$ cat src/rtl/chaos_telemetry_framer_pkg.sv
// Shared types and constants for the telemetry framer.
// Holds the sync byte, FSM states and frame-length helper.
package chaos_telemetry_pkg;

    localparam logic [7:0] SYNC_BYTE = 8'hA5;

    typedef enum logic [1:0] {
        IDLE,
        SEND,
        WAIT,
        NEXT
    } frame_state_t;

    // Total frame bytes: sync + mask + data + checksum.
    function automatic logic [7:0] frame_len(
        input logic [7:0] mask,
        input int         bytes_per
    );
        return 8'(3 + $countones(mask) * bytes_per);
    endfunction

endpackage

$ cat src/rtl/chaos_frame_checksum.sv
// Running mod-256 sum of the bytes covered by the checksum.
// The framer emits the two's complement of value as the final byte.
module chaos_frame_checksum (
    input  logic       clk,
    input  logic       rst_n,
    input  logic       clear,
    input  logic       add,
    input  logic [7:0] add_byte,
    output logic [7:0] value
);

    // Clear wins over add so a new frame always starts from zero.
    always_ff @(posedge clk) begin
        if (!rst_n) begin
            value <= 8'h00;
        end else if (clear) begin
            value <= 8'h00;
        end else if (add) begin
            value <= value + add_byte;
        end
    end

endmodule

$ cat src/rtl/chaos_telemetry_framer.sv
// Captures decimated channel samples and streams them as framed
// bytes (sync, mask, data LSB first, checksum) to a UART.
module chaos_telemetry_framer
    import chaos_telemetry_pkg::*;
#(
    parameter int NUM_CH   = 3,
    parameter int SAMPLE_W = 32,
    parameter int DECIM    = 1
) (
    input  logic                       clk,
    input  logic                       rst_n,
    input  logic                       enable,
    input  logic                       sample_valid,
    input  logic [NUM_CH*SAMPLE_W-1:0] sample_data,
    input  logic [NUM_CH-1:0]          ch_mask,
    output logic                       tx_start,
    output logic [7:0]                 tx_data,
    input  logic                       tx_active,
    input  logic                       tx_done,
    output logic                       frame_busy,
    output logic                       overrun,
    output logic [15:0]                frame_count
);

    localparam int BYTES = SAMPLE_W / 8;
    localparam int BUF_W = NUM_CH * SAMPLE_W;
    localparam logic [15:0] DEC_LAST = 16'(DECIM - 1);

    frame_state_t state;

    logic [15:0]      dec_cnt;
    logic             capture;
    logic [7:0]       mask8;
    logic [BUF_W-1:0] packed_data;
    logic [BUF_W-1:0] buf_q;
    logic [7:0]       mask_q;
    logic [7:0]       len_q;
    logic [7:0]       idx;
    logic [7:0]       nidx;
    logic [7:0]       next_byte;
    logic             next_is_data;
    logic             cs_clear;
    logic             cs_add;
    logic [7:0]       cs_value;
    int               off;

    assign capture = enable && sample_valid && (dec_cnt == DEC_LAST);
    assign nidx = idx + 8'd1;

    // Zero-extend the live channel mask to a full byte.
    always_comb begin
        mask8 = 8'h00;
        mask8[NUM_CH-1:0] = ch_mask;
    end

    // Compact the enabled channels into ascending order, LSB first.
    always_comb begin
        packed_data = '0;
        off = 0;
        for (int k = 0; k < NUM_CH; k++) begin
            if (ch_mask[k]) begin
                packed_data = packed_data |
                    (BUF_W'(sample_data[k*SAMPLE_W +: SAMPLE_W])
                     << (off * SAMPLE_W));
                off = off + 1;
            end
        end
    end

    // Pick the byte that follows the current one in the frame.
    always_comb begin
        next_is_data = (nidx >= 8'd2) && (nidx < len_q - 8'd1);
        if (nidx == 8'd1) begin
            next_byte = mask_q;
        end else if (nidx == len_q - 8'd1) begin
            next_byte = ~cs_value + 8'd1;
        end else begin
            next_byte = buf_q[7:0];
        end
    end

    assign cs_clear = capture && (state == IDLE);
    assign cs_add   = (state == NEXT) && (nidx < len_q - 8'd1);

    chaos_frame_checksum u_checksum (
        .clk      (clk),
        .rst_n    (rst_n),
        .clear    (cs_clear),
        .add      (cs_add),
        .add_byte (next_byte),
        .value    (cs_value)
    );

    // Decimation counter; only strobes seen while enabled count.
    always_ff @(posedge clk) begin
        if (!rst_n) begin
            dec_cnt <= 16'd0;
        end else if (enable && sample_valid) begin
            dec_cnt <= capture ? 16'd0 : dec_cnt + 16'd1;
        end
    end

    // Frame sequencer with registered UART-side outputs.
    always_ff @(posedge clk) begin
        if (!rst_n) begin
            state       <= IDLE;
            tx_start    <= 1'b0;
            tx_data     <= 8'h00;
            frame_busy  <= 1'b0;
            overrun     <= 1'b0;
            frame_count <= 16'd0;
            buf_q       <= '0;
            mask_q      <= 8'h00;
            len_q       <= 8'd0;
            idx         <= 8'd0;
        end else begin
            overrun <= capture && (state != IDLE);
            unique case (state)
                IDLE: begin
                    if (capture) begin
                        buf_q      <= packed_data;
                        mask_q     <= mask8;
                        len_q      <= frame_len(mask8, BYTES);
                        idx        <= 8'd0;
                        tx_data    <= SYNC_BYTE;
                        tx_start   <= ~tx_active;
                        frame_busy <= 1'b1;
                        state      <= SEND;
                    end
                end
                SEND: begin
                    if (tx_start) begin
                        tx_start <= 1'b0;
                        state    <= WAIT;
                    end else if (!tx_active) begin
                        tx_start <= 1'b1;
                    end
                end
                WAIT: begin
                    if (tx_done) begin
                        state <= NEXT;
                    end
                end
                NEXT: begin
                    if (nidx < len_q) begin
                        idx      <= nidx;
                        tx_data  <= next_byte;
                        tx_start <= ~tx_active;
                        state    <= SEND;
                        if (next_is_data) begin
                            buf_q <= buf_q >> 8;
                        end
                    end else begin
                        frame_busy  <= 1'b0;
                        frame_count <= frame_count + 16'd1;
                        state       <= IDLE;
                    end
                end
                default: begin
                    state <= IDLE;
                end
            endcase
        end
    end

endmodule

$ cat config.mk
export PLATFORM = ihp-sg13g2
export DESIGN_NAME = chaos_telemetry_framer
export DESIGN_NICKNAME = d
export VERILOG_FILES = /design/src/rtl/chaos_telemetry_framer_pkg.sv /design/src/rtl/chaos_frame_checksum.sv /design/src/rtl/chaos_telemetry_framer.sv
export SDC_FILE = /design/constraint.sdc
export NUM_CORES = 1
export LEC_CHECK = 0
export ABC_AREA = 1
export ABC_CLOCK_PERIOD_IN_PS = 2460
export BUFFER_PORTS_ARGS = -buffer_cell sg13g2_buf_2
export CELL_PAD_IN_SITES_DETAIL_PLACEMENT = 0
export CELL_PAD_IN_SITES_GLOBAL_PLACEMENT = 2
export CORE_MARGIN = 30
export CORE_UTILIZATION = 38
export CTS_BUF_LIST = sg13g2_buf_4 sg13g2_buf_8
export CTS_CLUSTER_SIZE = 8
export DETAILED_ROUTE_END_ITERATION = 6
export HOLD_SLACK_MARGIN = 0.06
export PLACE_DENSITY_LB_ADDON = 0.08
export SETUP_SLACK_MARGIN = 0.3
export SYNTH_ARGS = -nofsm -noshare
export SYNTH_HDL_FRONTEND = slang
export SYNTH_SLANG_ARGS = --single-unit
$ cat constraint.sdc
create_clock -name clk -period 2.46 [get_ports clk]
set_input_delay 0.492 -clock clk [delete_from_list [all_inputs] [get_ports clk]]
set_output_delay 0.492 -clock clk [all_outputs]
set_load 0.1 [all_outputs]
==> reports/metrics.yaml, run 1 <==
ys.flop_type: "dfrbpq_1"
grt_first_pass_wirelength_um: 67800
setup_viol: 0
synth_cell_types: 28
vias: 9370
rr_worst_depth: 25
utilization_pct: 49.8
place_congestion: 0.547
dp_hpwl_um: 36500
layout.nets: 1782
critical_path_class: "flip-flop to flip-flop"
hold_viol: 0
path_clk_slew_ns: 0.03
cp-end-kind: "flip-flop"
slew_viol_final: 0
reg2reg_slack_ns: 0.19
fp.dieH_um: 271
nFillCells: 2743
placed_area_sq_um: 19600
cts_tree: "built"
htree_levels: 5
outcome: "finished with violations"
drt-initial-drc-count: 435
drv_fanout: 1
hold_path.class: "flip-flop to flip-flop"
hold_depth: 2
timing.rr.start: "idx[0]$_SDFFE_PN0P_"
vias_per_cell: 5.58
crit_path_max_fanout: 5
syn_avg_cell_area_sq_um: 14.0
clk_path_buf_depth: 3
numCtsBuffers: 49
drt-total-wl_um: 45900
cp.depth: 25
ys_warn_count: 1
grt_pass1_vias: 9635
overflow: 0
crit_required_ns: 2.64
crit_path_top_delay_cell: "dfrbpq_2"
grt_max_degree: 17
skew_ns: 0.0125
yosys.area.top_type: "dfrbpq_1"
vdd_drop_max_mv: 11.9
ys_seq_elements: 163
ant_nets: 0
max_clock_freq_mhz: 441
routedWlPerCell_um: 27.3
synth.top_cell.area_share_pct: 47.4
crit_path_max_incr_delay_ns: 0.20
taps: 0
pre_cts_ws_ns: 0.0782
antenna_cells: 0
drv_cap: 0
yosysSeqAreaShare_pct: 47.4
start_util_pct: 38.6
firstDrtPassIters: 5
rr_endpoint: "u_checksum.value[6]$_SDFFE_PP0P_"
worst_pin_slew_ns: 0.446
io_buffer_count: 131
core_area_sq_um: 43700
syn_inst: 1200
root_buffer: "buf_8"
dieArea_sq_um: 73200
rsz0062_at_grt: "yes"
cts_sinks: 163
yosysMostFrequentCell: "a21oi_1"
area_growth_syn_to_layout_pct: 29.1
cts_hold_buf: 0
crit_top_cell: "nand2_2"
critPathTopFamily: "simple AND/OR/NAND/NOR gates"
violations: "fanout limit"
grtUsageTotal_pct: 8.14
synth.area.top_cells: "dfrbpq_1, a21oi_1, o21ai_1"
ys_top_cells_by_count: "a21oi_1, dfrbpq_1, nor2_1"
path_buf_inv: 4
stdcell_area_sq_um: 21800
fin_crit_ns: 2.27
fp-row-count: 55
drive_above_1_share_pct: 17.9
dieWidth_um: 271
min-delay-start: "buf_q[43]$_SDFFE_PN0P_"
ios: 132
p_total_w: 0.00917
antenna_found_initial: 0
syn_area_sq_um: 16900
start_kind: "flip-flop"
powerDensity_nw_per_um2: 422
fin_ws_ns: 0.190
drc_errors: 0
arrival_ns: 2.45
p_leak_nw: 1450
period_share_pct: 92.3
clkLatencyLatePin_ns: 0.31
hold-path-endpoint: "buf_q[43]$_SDFFE_PN0P_"
relSlewSlack_pct: 82.2
-- where the power goes --
group,switching [W],internal (W)
combinational,0.00144,0.000925
clock,0.000842,0.00146
sequential,0.000172,0.00433
total,0.00245,0.00672
-- area by class of cell --
class	instances	area (sq um)	area share, %
Sequential cell	163	7990	36.7
Multi-Input combinational cell	842	7750	35.6
Timing Repair Buffer	354	3070	14.1
Tie cell	163	1180	5.44
Clock buffer	49	1160	5.31
Inverter	104	591	2.72
Clock inverter	3	16.3	0.0750
-- cells in the final DEF (no fill, tap or decap) --
cell      synthesis  final
nand2_1         110     98
inv_1           101     99
nand3_1          78     78
nor2_2            0      7
a21oi_1         182    174
inv_4             2      3
buf_4             1     10
nor4_1            5      5
nor2_1          129    122
dfrbpq_1        163    160
nor2b_1          20     15
xnor2_1          18     18
and2_1            2      2
nand2b_1          8      8
a22oi_1          70     70
a21oi_2           0      8
or2_1             2      2
xor2_1            6      6
buf_8             1     58
a21o_1            1      1
inv_2             1      5
buf_1            88    178
buf_2             0    157
nand3b_1          1      1
nand2_2          20     32
tiehi             1    163
nand4_1          22     22
dfrbpq_2          0      3
nor3_2            2      4
o21ai_1         111    111
nor2b_2           9     14
nor3_1           46     44
-- registers in the layout, summed over array words and instances, names as in the netlist --
signal / flops
len_q: 3
buf_q: 96
frame_busy: 1
u_checksum.value: 8
tx_data: 8
idx: 8
tx_start: 1
state: 2
mask_q: 3
overrun: 1
frame_count: 16
dec_cnt: 16
-- logic make-up (layout without fill, tap and decap cells) --
group | count (synthesis) | count (layout) | share of synthesized area, %
AND/OR/NAND/NOR | 454 | 454 | 22.7
flip-flops | 163 | 163 | 47.4
AO/OA/AOI/OAI | 364 | 364 | 20.4
other | 1 | 163 | 0.0431
XOR/XNOR | 24 | 24 | 2.07
buffers and inverters | 194 | 510 | 7.45
-- through the flow --
step / std cells / TNS, ns / hold slack, ns
finish: 1678 / 0 / 0.291
global route: 1678 / -0.0326 / 0.302
CTS: 1649 / 0 / 0.293
detailed placement: 1541 / 0 / 0.285
global placement: 1541 / 0 / 0.281
floorplan: 1362 / 0 / 0.267
-- layer usage --
layer   vias to the layer above  wire (um)  track usage (%)
Metal4                        2        875           0.0353
Metal5                        -         13                0
Metal1                     5011          -                -
Metal3                      159      21800             14.2
Metal2                     4198      23200             18.8
-- worst min-delay path, cell delays in order (launching register included) --
cell and delay (ns):
dfrbpq_1 0.16, inv_1 0.04, a21oi_1 0.05
-- what timing repair did --
action | 4_1_cts | 5_1_grt
gates resized for setup | 12 | 88
setup buffers | 56 | 29
pin swaps | 14 | 22
gates cloned | 0 | 0
endpoints found under the setup margin | 29 | 94
-- worst max path at each step --
stage	startpoint	endpoint	slack, ns
6_report	idx[0]$_SDFFE_PN0P_	u_checksum.value[6]$_SDFFE_PP0P_	0.19
5_1_grt	idx[0]$_SDFFE_PN0P_	u_checksum.value[6]$_SDFFE_PP0P_	-0.02
4_1_cts	idx[0]$_SDFFE_PN0P_	u_checksum.value[7]$_SDFFE_PP0P_	0.24
3_5_place_dp	idx[0]$_SDFFE_PN0P_	u_checksum.value[7]$_SDFFE_PP0P_	0.08
3_3_place_gp	idx[0]$_SDFFE_PN0P_	u_checksum.value[7]$_SDFFE_PP0P_	0.14
2_1_floorplan	idx[0]$_SDFFE_PN0P_	frame_count[15]$_SDFFE_PN0P_	0.25
No activity file was read; power rests on OpenSTA's default activity.
==> inputs of run 2 (changes only) <==
ABC_CLOCK_PERIOD_IN_PS = 2300   (was 2460)
BUFFER_PORTS_ARGS = default   (was -buffer_cell sg13g2_buf_2)
CORE_UTILIZATION = 40   (was 38)
DONT_BUFFER_PORTS = 1   (was default)
TNS_END_PERCENT = 50   (was default)
clock period = 2.3 ns   (was 2.46 ns; I/O delays follow)
==> run 2 against run 1 <==
- die area is 3.9% lower
- global-route usage up 0.27 points
- largest cell class unchanged
- critical endpoint is now frame_count[6]$_SDFFE_PN0P_
- core utilization is 0.20 points lower
- clock power rose by 7%
- final cell count shrank 6.1%
- sequential share of layout area rose by 1.8 points
- worst hold slack worse by 0.033 ns
- clock-buffer cell count did not move
- the flow finishes with violations (fanout limit, setup timing)
==> reports/metrics.yaml, run 2 (synthesis gave the netlist of run 1 again) <==
numCtsBuffers: 49
largest_reg_flops: 96
skew_ns: 0.00978
firstDrtPassIters: 4
cts_sinks: 163
relSlewSlack_pct: 78.8
holdWs_ns: 0.258
fp-row-count: 54
vias_per_cell: 5.76
ios: 132
crit_required_ns: 2.48
arrival_ns: 2.50
area_growth_syn_to_layout_pct: 23.1
worst_pin_slew_ns: 0.533
place_congestion: 0.556
fp.dieH_um: 265
dieArea_sq_um: 70400
start_kind: "flip-flop"
outcome: "finished with violations"
crit_top_cell: "buf_1"
powerDensity_nw_per_um2: 457
stdcell_area_sq_um: 20700
period_share_pct: 101
overflow: 0
drt-initial-drc-count: 577
cts_tree: "built"
placed_area_sq_um: 18400
reg2reg_slack_ns: -0.02
p_int_w: 0.00701
utilization_pct: 49.6
p_comb_share_pct: 21.6
hold_viol: 0
core_area_sq_um: 41800
fin_ws_ns: -0.0192
dieWidth_um: 265
p_leak_nw: 1380
grt_pass1_vias: 9062
start_util_pct: 40.3
cp-end-kind: "flip-flop"
setup_viol: 2
io_buffer_count: 0
drive_above_1_share_pct: 10.9
critical_path_class: "flip-flop to flip-flop"
routedWlPerCell_um: 29.0
reg.largest.list: "buf_q (96), dec_cnt (16), frame_count (16)"
grt_first_pass_wirelength_um: 66300
antenna_found_initial: 0
fin_crit_ns: 2.32
clk_path_buf_depth: 3
htree_levels: 5
layout.nets: 1679
taps: 0
slew_viol_final: 0
drv_fanout: 1
root_buffer: "buf_8"
final_common_cell: "buf_1"
grt_max_degree: 70
clkLatencyLatePin_ns: 0.31
dp_hpwl_um: 34700
swShare_pct: 26.1
antenna_cells: 0
violations: "fanout limit, setup timing"
p_seq_share_pct: 52.6
max_clock_freq_mhz: 431
crit_path_max_fanout: 3
drv_cap: 0
crit_path_max_incr_delay_ns: 0.19
rsz0062_at_grt: "yes"
p_sw_w: 0.00247
clock_power_share_pct: 25.8
layout.cells.non_filler: 1575
crit_path_top_delay_cell: "dfrbpq_2"
post-place-cells: 1403
drt-total-wl_um: 45700
largest-register: "buf_q"
path_clk_slew_ns: 0.03
vias: 9078
vdd_drop_max_mv: 11.7
grtUsageTotal_pct: 8.41
hold_path.class: "input port to flip-flop"
layout_common_cells: "buf_1, a21oi_1, tiehi, dfrbpq_1, nor2_1"
ant_nets: 0
drc_errors: 0
[run 2: power groups by stage]
stage | clock network (W) | registers [W] | logic (W)
after floorplan | 0 | 0.00495 | 0.00128
after global placement | 0 | 0.00502 | 0.00183
after detailed placement | 0 | 0.00503 | 0.00183
after CTS | 0.00249 | 0.00499 | 0.00195
after global routing | 0.00262 | 0.00503 | 0.00231
final | 0.00245 | 0.00499 | 0.00205
[run 2: through the flow]
stage	setup WS, ns	total power [W]	TNS (ns)
3_3_place_gp	0.0117	0.00685	0
5_1_grt	-0.264	0.00996	-7.88
3_5_place_dp	-0.0794	0.00685	-0.147
4_1_cts	0.0532	0.00943	0
6_report	-0.0192	0.00948	-0.0198
2_1_floorplan	0.0851	0.00623	0
[run 2: final timing paths]
path / start / to / depth (start not counted)
worst min-delay path: rst_n / tx_data[2]$_SDFFE_PN0P_ / 2
worst max register to register: idx[1]$_SDFFE_PN0P_ / frame_count[6]$_SDFFE_PN0P_ / 30
worst max-delay path: idx[1]$_SDFFE_PN0P_ / frame_count[6]$_SDFFE_PN0P_ / 30
worst min register to register: buf_q[48]$_SDFFE_PN0P_ / buf_q[48]$_SDFFE_PN0P_ / 2
[run 2: what timing repair did]
item,in CTS,in global routing
pin swaps,20,25
gates cloned,0,0
setup buffers,92,28
gates resized for setup,28,64
setup endpoints to repair,44,134
hold buffers,0,0
[run 2: layer usage]
metal	vias up	wire length (um)	GRT usage [%]	share of wire [%]
Metal3	145	20900	13.9	46
Metal2	4114	23900	20.4	52
Metal4	4	841	0	1.8
Metal5	-	68	0	0.15
Metal1	4815	-	-	-
[run 2: area by class of cell]
type / count / area, sq um
clock inverter: 3 / 16.3
tie: 163 / 1180
sequential: 163 / 7990
clock buffer: 49 / 1160
inverter: 104 / 601
fill: 2625 / 21100
timing repair buffer: 251 / 2040
multi-input combinational: 842 / 7760
[run 2: critical path, delay by kind of cell (launching register included)]
kind | cells | cell delay (ns)
compound gates | 3 | 0.27
buf+inv | 16 | 1.07
simple gates | 11 | 0.67
flops | 1 | 0.19
==> inputs of run 3 (changes only) <==
ABC_CLOCK_PERIOD_IN_PS = 2200   (was 2300)
clock period = 2.2 ns   (was 2.3 ns; I/O delays follow)
==> run 3 against run 2 <==
- worst hold slack lost 0.028 ns
- sequential cell count is the same
- wire length shrank 1.6%
- combinational power grew 23%
- highest routed layer is now Metal4
- largest cell class unchanged
- critical endpoint is now frame_count[1]$_SDFFE_PN0P_
- critical path depth shrank 1
- final cell count shrank 1.2%
- non-clock buffer count shrank 19
- the flow still finishes with violations (fanout limit, setup timing)
- first-iteration DRC count shrank 18%
- clock-buffer cell count is the same
- worst setup slack lost 0.044 ns
==> reports/metrics.yaml, run 3 (synthesis gave the netlist of run 1 again) <==
setup_viol: 10
crit_path_max_fanout: 3
grt_first_pass_wirelength_um: 65100
dieWidth_um: 265
critPathTopFamily: "buffers and inverters"
drt-total-wl_um: 44900
start_util_pct: 40.3
max_clock_freq_mhz: 442
layout_common_cells: "buf_1, a21oi_1, tiehi, dfrbpq_1, nor2_1"
worst_pin_slew_ns: 0.551
final_common_cell: "buf_1"
holdWs_ns: 0.230
path_buf_inv: 18
grtUsageTotal_pct: 8.25
arrival_ns: 2.45
io_buffer_count: 0
htree_levels: 5
reg.largest.list: "buf_q (96), dec_cnt (16), frame_count (16)"
p_total_w: 0.0103
wl_metal3_um: 20600
cts_hold_buf: 0
relSlewSlack_pct: 78.0
ant_nets: 0
hold_viol: 0
grt_pass1_vias: 8985
rsz0062_at_grt: "yes"
critical_path_class: "flip-flop to flip-flop"
powerDensity_nw_per_um2: 493
area_growth_syn_to_layout_pct: 24.1
clkLatencyLatePin_ns: 0.31
crit_top_cell: "buf_1"
place_congestion: 0.556
crit_path_top_delay_cell: "dfrbpq_2"
largest-register: "buf_q"
fin_ws_ns: -0.0633
drive_above_1_share_pct: 13.3
hold_path.class: "input port to flip-flop"
cts_sinks: 163
metal2_length_um: 23500
dieArea_sq_um: 70400
vdd_drop_max_mv: 8.37
drv_cap: 0
metal4_length_um: 871
taps: 0
root_buffer: "buf_8"
period_share_pct: 103
drv_fanout: 1
crit_path_max_incr_delay_ns: 0.19
start_kind: "flip-flop"
core_area_sq_um: 41800
antenna_found_initial: 0
vias: 8964
firstDrtPassIters: 4
cp-end-kind: "flip-flop"
vias_per_cell: 5.76
antenna_cells: 0
drt-initial-drc-count: 474
fp.dieH_um: 265
violations: "fanout limit, setup timing"
cts_tree: "built"
overflow: 0
numCtsBuffers: 49
fin_crit_ns: 2.26
largest_reg_flops: 96
dp_hpwl_um: 34800
ios: 132
outcome: "finished with violations"
grt_max_degree: 70
skew_ns: 0.00930
routedWlPerCell_um: 28.9
crit_required_ns: 2.38
fp-row-count: 54
layout.nets: 1660
drc_errors: 0
slew_viol_final: 0
p_leak_nw: 1370
clk_path_buf_depth: 3
path_clk_slew_ns: 0.03
==> run 3: cell count changes in the layout (fill, tap and decap cells not counted), moves of 4 or more <==
cell,change
buf_1,-37
buf_2,+4
inv_2,-4
a21oi_2,+9
buf_8,+12
a21oi_1,-9
==> run 3: timing repair <==
item,CTS,global route
setup buffers,63,9
pin swaps,29,30
gates resized for setup,70,69
endpoints found under the setup margin,112,130
==> run 3: per-stage QoR <==
step	cells	instance area, sq um	setup WS [ns]	util (%)	setup TNS (ns)
2_1_floorplan	1362	18000	-0.0149	-	-0.0149
3_3_place_gp	1432	18600	0.0230	44.4	0
6_report	1556	20900	-0.0633	50.0	-0.395
3_5_place_dp	1432	18600	-0.0673	44.4	-0.159
5_1_grt	1556	20900	-0.259	50.0	-2.97
4_1_cts	1547	20500	-0.0626	49.0	-0.150
==> run 3: cell type report <==
cell class	count	area [sq um]
Tie cell	163	1180
Multi-Input combinational cell	842	7850
Clock inverter	3	16.3
Timing Repair Buffer	232	2120
Fill cell	2604	20900
Sequential cell	163	7990
Clock buffer	49	1160
Inverter	104	599
==> run 3: final timing paths <==
kind                               start                           to  slack [ns]  depth (start not counted)
setup / recovery     idx[0]$_SDFFE_PN0P_  frame_count[1]$_SDFFE_PN0P_       -0.06                         29
hold / removal                     rst_n      tx_data[7]$_SDFFE_PN0P_        0.23                          2
setup reg to reg     idx[0]$_SDFFE_PN0P_  frame_count[1]$_SDFFE_PN0P_       -0.06                         29
hold reg to reg   buf_q[36]$_SDFFE_PN0P_       buf_q[36]$_SDFFE_PN0P_        0.29                          2
==> run 3: routing by layer <==
layer,track usage (%),share of wire (%),vias to the layer above
Metal4,0.111,1.9,0
Metal1,-,-,4769
Metal5,0,0,-
Metal3,13.7,46,141
Metal2,19.8,52,4054
==> run 3: where the power goes <==
group / switching, W / internal [W]
Sequential: 0.000366 / 0.00485
Clock: 0.000947 / 0.00163
Combinational: 0.00139 / 0.00112
==> run 3: worst register-to-register path, delay by kind of cell (launching register included) <==
kind | cells | stage delay, ns
compound gates | 3 | 0.25
simple gates | 8 | 0.46
flops | 1 | 0.19
buf+inv | 18 | 1.25
